<file path="config.mk">
export PLATFORM = ihp-sg13g2
export DESIGN_NAME = mvm_shift_add
export DESIGN_NICKNAME = d
export VERILOG_FILES = /design/src/rtl/mvm_shift_add.sv
export SDC_FILE = /design/constraint.sdc
export NUM_CORES = 2
export LEC_CHECK = 0
export BUFFER_PORTS_ARGS = -buffer_cell sg13g2_buf_2
export CORE_MARGIN = 20
export CORE_UTILIZATION = 50
export CTS_CLUSTER_SIZE = 8
export DETAILED_ROUTE_END_ITERATION = 16
export PLACE_DENSITY_LB_ADDON = 0.25
export SETUP_SLACK_MARGIN = 0.15
export SYNTH_ARGS = -nofsm -noshare
export SYNTH_HDL_FRONTEND = slang
export SYNTH_SLANG_ARGS = --single-unit
export TNS_END_PERCENT = 20
</file>
<file path="constraint.sdc">
create_clock -name clk -period 6.2 [get_ports clk]
set_clock_uncertainty 0.1 [all_clocks]
set_input_delay 0.62 -clock clk [delete_from_list [all_inputs] [get_ports clk]]
set_output_delay 0.62 -clock clk [all_outputs]
set_load 0.03 [all_outputs]
</file>
<file path="src/rtl/mvm_shift_add.sv">
// mvm_shift_add: shift-accumulates per-column crossbar slice results into full-precision dot products.
module mvm_shift_add #(
   parameter int XBAR_SIZE  = 16,
   parameter int OUT_BITS   = 16,
   parameter int NUM_SLICES = 16,
   parameter int SLICE_BITS = 1,
   parameter int ACC_BITS   = 32
) (
   input  logic                                 clk,
   input  logic                                 reset,
   input  logic                                 start,
   input  logic                                 signed_mode,
   input  logic                                 in_valid,
   output logic                                 in_ready,
   input  logic [XBAR_SIZE-1:0][OUT_BITS-1:0]   xbar_output,
   output logic                                 out_valid,
   input  logic                                 out_ready,
   output logic [XBAR_SIZE-1:0][ACC_BITS-1:0]   acc_out,
   output logic                                 busy
);
   localparam int CW = NUM_SLICES > 1 ? $clog2(NUM_SLICES) : 1;
   typedef enum logic [1:0] {IDLE, ACCUM, HOLD} state_t;
   state_t state;
   logic [CW-1:0] slice_cnt;
   logic sgn, last, take;
   logic [XBAR_SIZE-1:0][ACC_BITS-1:0] acc, term, nxt;
   assign in_ready  = state == ACCUM;
   assign out_valid = state == HOLD;
   assign busy      = state != IDLE;
   assign acc_out   = acc;
   assign take      = in_valid & in_ready;
   assign last      = slice_cnt == CW'(NUM_SLICES - 1);
   // the MSB slice carries negative weight for two's-complement inputs
   always_comb begin
      for (int i = 0; i < XBAR_SIZE; i++) begin
         term[i] = ACC_BITS'(xbar_output[i]) << (int'(slice_cnt) * SLICE_BITS);
         nxt[i]  = (sgn && last) ? acc[i] - term[i] : acc[i] + term[i];
      end
   end
   always_ff @(posedge clk) begin
      if (reset) begin
         state     <= IDLE;
         slice_cnt <= '0;
         sgn       <= 1'b0;
         acc       <= '0;
      end else begin
         case (state)
            IDLE: if (start) begin
               acc       <= '0;
               slice_cnt <= '0;
               sgn       <= signed_mode;
               state     <= ACCUM;
            end
            ACCUM: if (take) begin
               acc       <= nxt;
               slice_cnt <= last ? '0 : slice_cnt + 1'b1;
               state     <= last ? HOLD : ACCUM;
            end
            HOLD: if (out_ready) state <= IDLE;
            default: state <= IDLE;
         endcase
      end
   end
endmodule

</file>
==> key figures <==
CTS
  • CTS Buffer Depth: 3
  • Sink Count: 519
  • CTS tree: built
  • Hold_buf cts: 0
  • Worst skew pair latency: 0.41 ns
  • CTS Buf Count: 82
  • H-Tree Depth: 4
  • Clk root buf: buf_16
  • Clock slew at reported path FFs: 0.03 ns

Placed design
  • Port bufs: 776
  • Setup slack at placement: 0.223 ns
  • Placed cell areas: 139000 sq um
  • Post-DP HPWL: 346 mm
  • Placed cells: 11.9k
  • Final GP Congestion: 0.601

Global routing
  • Total congestion overflow: 0
  • Global-route wire length before repair: 590 mm
  • Antenna violations before repair: 12
  • All-layer global routing usage: 15.7%
  • Largest net degree at the start of global routing: 17
  • Vias in the first global route: 76.1k

Outcome
  • Status: complete, but fails checks
  • Failing checks: max-fanout violations

STA
  • Fin crit share: 96.8%
  • Max-fanout violation count: 2
  • Fin Hold WS: 0.207 ns
  • Highest Clock Rate: 167 MHz
  • Setup TNS: 0 ns
  • Pins Over Slew Limit: 0
  • Max_slew headroom: 53.4%
  • Final setup fails: 0
  • Worst Tran Pin Value: 1.17 ns
  • RSZ-0062 raised after global routing: true
  • Final hold violation count: 0
  • Final Critical Period: 6.00 ns
  • Final setup margin: 0.197 ns

Power
  • Pleak: 9010 nW
  • Pwr Density: 72.8 nW/um^2
  • Overall power: 10.4 mW
  • Maximum VDD drop: 0.00413 V

Floorplanning
  • Tap cells: 0
  • Initial Utilization: 50.4%
  • Row count: 139
  • Die area: 324000 sq um
  • Ports: 777
  • Core area: 278000 sq um
  • Die X: 569 um
  • Die Y: 569 um

Critical path
  • Critical Path Fanout Max: 8
  • Worst setup EP type: flop
  • WP data required: 6.36 ns
  • CP Data Arrival Time: 6.16 ns
  • Startpoint types: flop
  • CP Class: flop to flop

Layout
  • Share of cells above drive strength 1: 8.75%
  • Final Non-Filler Cells: 12.0k
  • Filler cells: 16.9k
  • Most frequent cells in the layout: nor2_1 (1510), o21ai_1 (1199), buf_2 (846)
  • Non-Filler Cell Area, Final: 143000 sq um
  • Layout Nets: 12.3k
  • Commonest non-fill, non-tap cell in the layout: nor2_1
  • Layout Utilization: 51.6%
  • Synth-to-Final Area Change: 2.41%
  • FF/Latch Area: 25400 sq um
  • Area of the multi-input gates: 93800 sq um

Route
  • WL/cell: 34.5 um
  • Initial DRC Count: 6920
  • # DRC: 0
  • Vias per cell: 6.94
  • Total Wirelength: 414 mm
  • Via count: 83.4k
  • Post-DRT Antenna Nets: 0
  • Pre-Repair DR Iteration Count: 5

Synthesis
  • Avg Cell Area, Syn: 11.9 sq um
  • Syn Inst Count: 11.7k
  • Yosys warns: 1
  • Synth cell types: 42
  • #FFs+latches synth: 519
  • Post-synthesis sequential area ratio: 18.2%
  • Mapped Area: 140000 sq um
  • Synth Flop Type: dfrbpq_1

Run
  • Max-cap violations: 0

Hold path
  • HP Class: flop to flop
==> registers in the layout (all words and copies together), names as in the netlist <==
register	count
slice_cnt	4
sgn	1
acc_out	512
state	2
==> cell type report <==
cell class / count / area share, %
Antenna cell: 6 / 0.0228
Clock buffer: 97 / 3.07
Clock inverter: 1 / 0.00380
Inverter: 418 / 1.60
Multi-Input combinational cell: 8815 / 65.5
Sequential cell: 519 / 17.7
Tie cell: 519 / 2.63
Timing Repair Buffer: 1646 / 9.45
==> path summary, 6_finish.rpt <==
path              slack [ns]  depth (start not counted)           end          from
hold / removal          0.21                          2  acc_out[350]  acc_out[350]
setup / recovery        0.20                         27   acc_out[62]  slice_cnt[0]
setup reg to reg        0.20                         27   acc_out[62]  slice_cnt[0]
hold reg to reg         0.21                          2  acc_out[350]  acc_out[350]
==> layer usage <==
| layer | global-route usage (%) | share of wire (%) | routed length (um) |
|---|---|---|---|
| Metal2 | 36.2 | 46 | 190000 |
| Metal3 | 25.3 | 44 | 184000 |
| Metal4 | 1.87 | 8.8 | 36400 |
| Metal5 | 0.354 | 0.84 | 3470 |
==> report_power, final <==
part,internal [mW],switching [mW]
clock network,2.27,1.26
logic,0.801,1.38
registers,4.64,0.0772
==> what timing repair did <==
action | CTS | global route
setup endpoints to repair | 0 | 58
gates resized for setup | 0 | 39
setup buffers | 0 | 15
==> critical path, cell delays in order (launching register included) <==
cell      delay (ns)
dfrbpq_1        0.25
buf_1           0.22
buf_1           0.16
nor4_1          0.45
a221oi_1        0.33
or3_1           0.20
nand4_1         0.18
a221oi_1        0.14
a221oi_1        0.17
nand3_1         0.19
o21ai_1         0.26
o21ai_1         0.14
a22oi_1         0.25
a221oi_1        0.09
a221oi_1        0.17
nand3_1         0.19
a221oi_1        0.30
nor3_1          0.11
or4_1           0.27
a221oi_1        0.23
o21ai_1         0.18
a221oi_1        0.32
nor4_2          0.15
nor4_1          0.27
nor4_2          0.14
o21ai_1         0.19
a21o_1          0.16
nand3_1         0.08
==> cell families after synthesis <==
family | synth area share, %
buffers and inverters | 14.8
XOR/XNOR | 7.92
AND/OR/NAND/NOR | 27.1
multiplexers | 10.1
other | 0.00519
AO/OA/AOI/OAI | 21.9
flip-flops | 18.2
==> cells in the mapped netlist, drive strengths merged (206+ instances only) <==
master	n	area [sq um]
o21ai	1199	10900
nor2b	206	1880
a22oi	698	7570
dfrbpq	519	25400
nand2b	258	2360
and2	314	2850
mux2	442	8020
inv	418	2290
nand2	839	6100
nor3	272	2590
buf	1972	18500
nand3	312	2830
nor2	1516	11000
a21oi	729	6730
xnor2	485	7040
xor2	278	4040
a21o	264	3350
(Power assumes the default switching activity.)
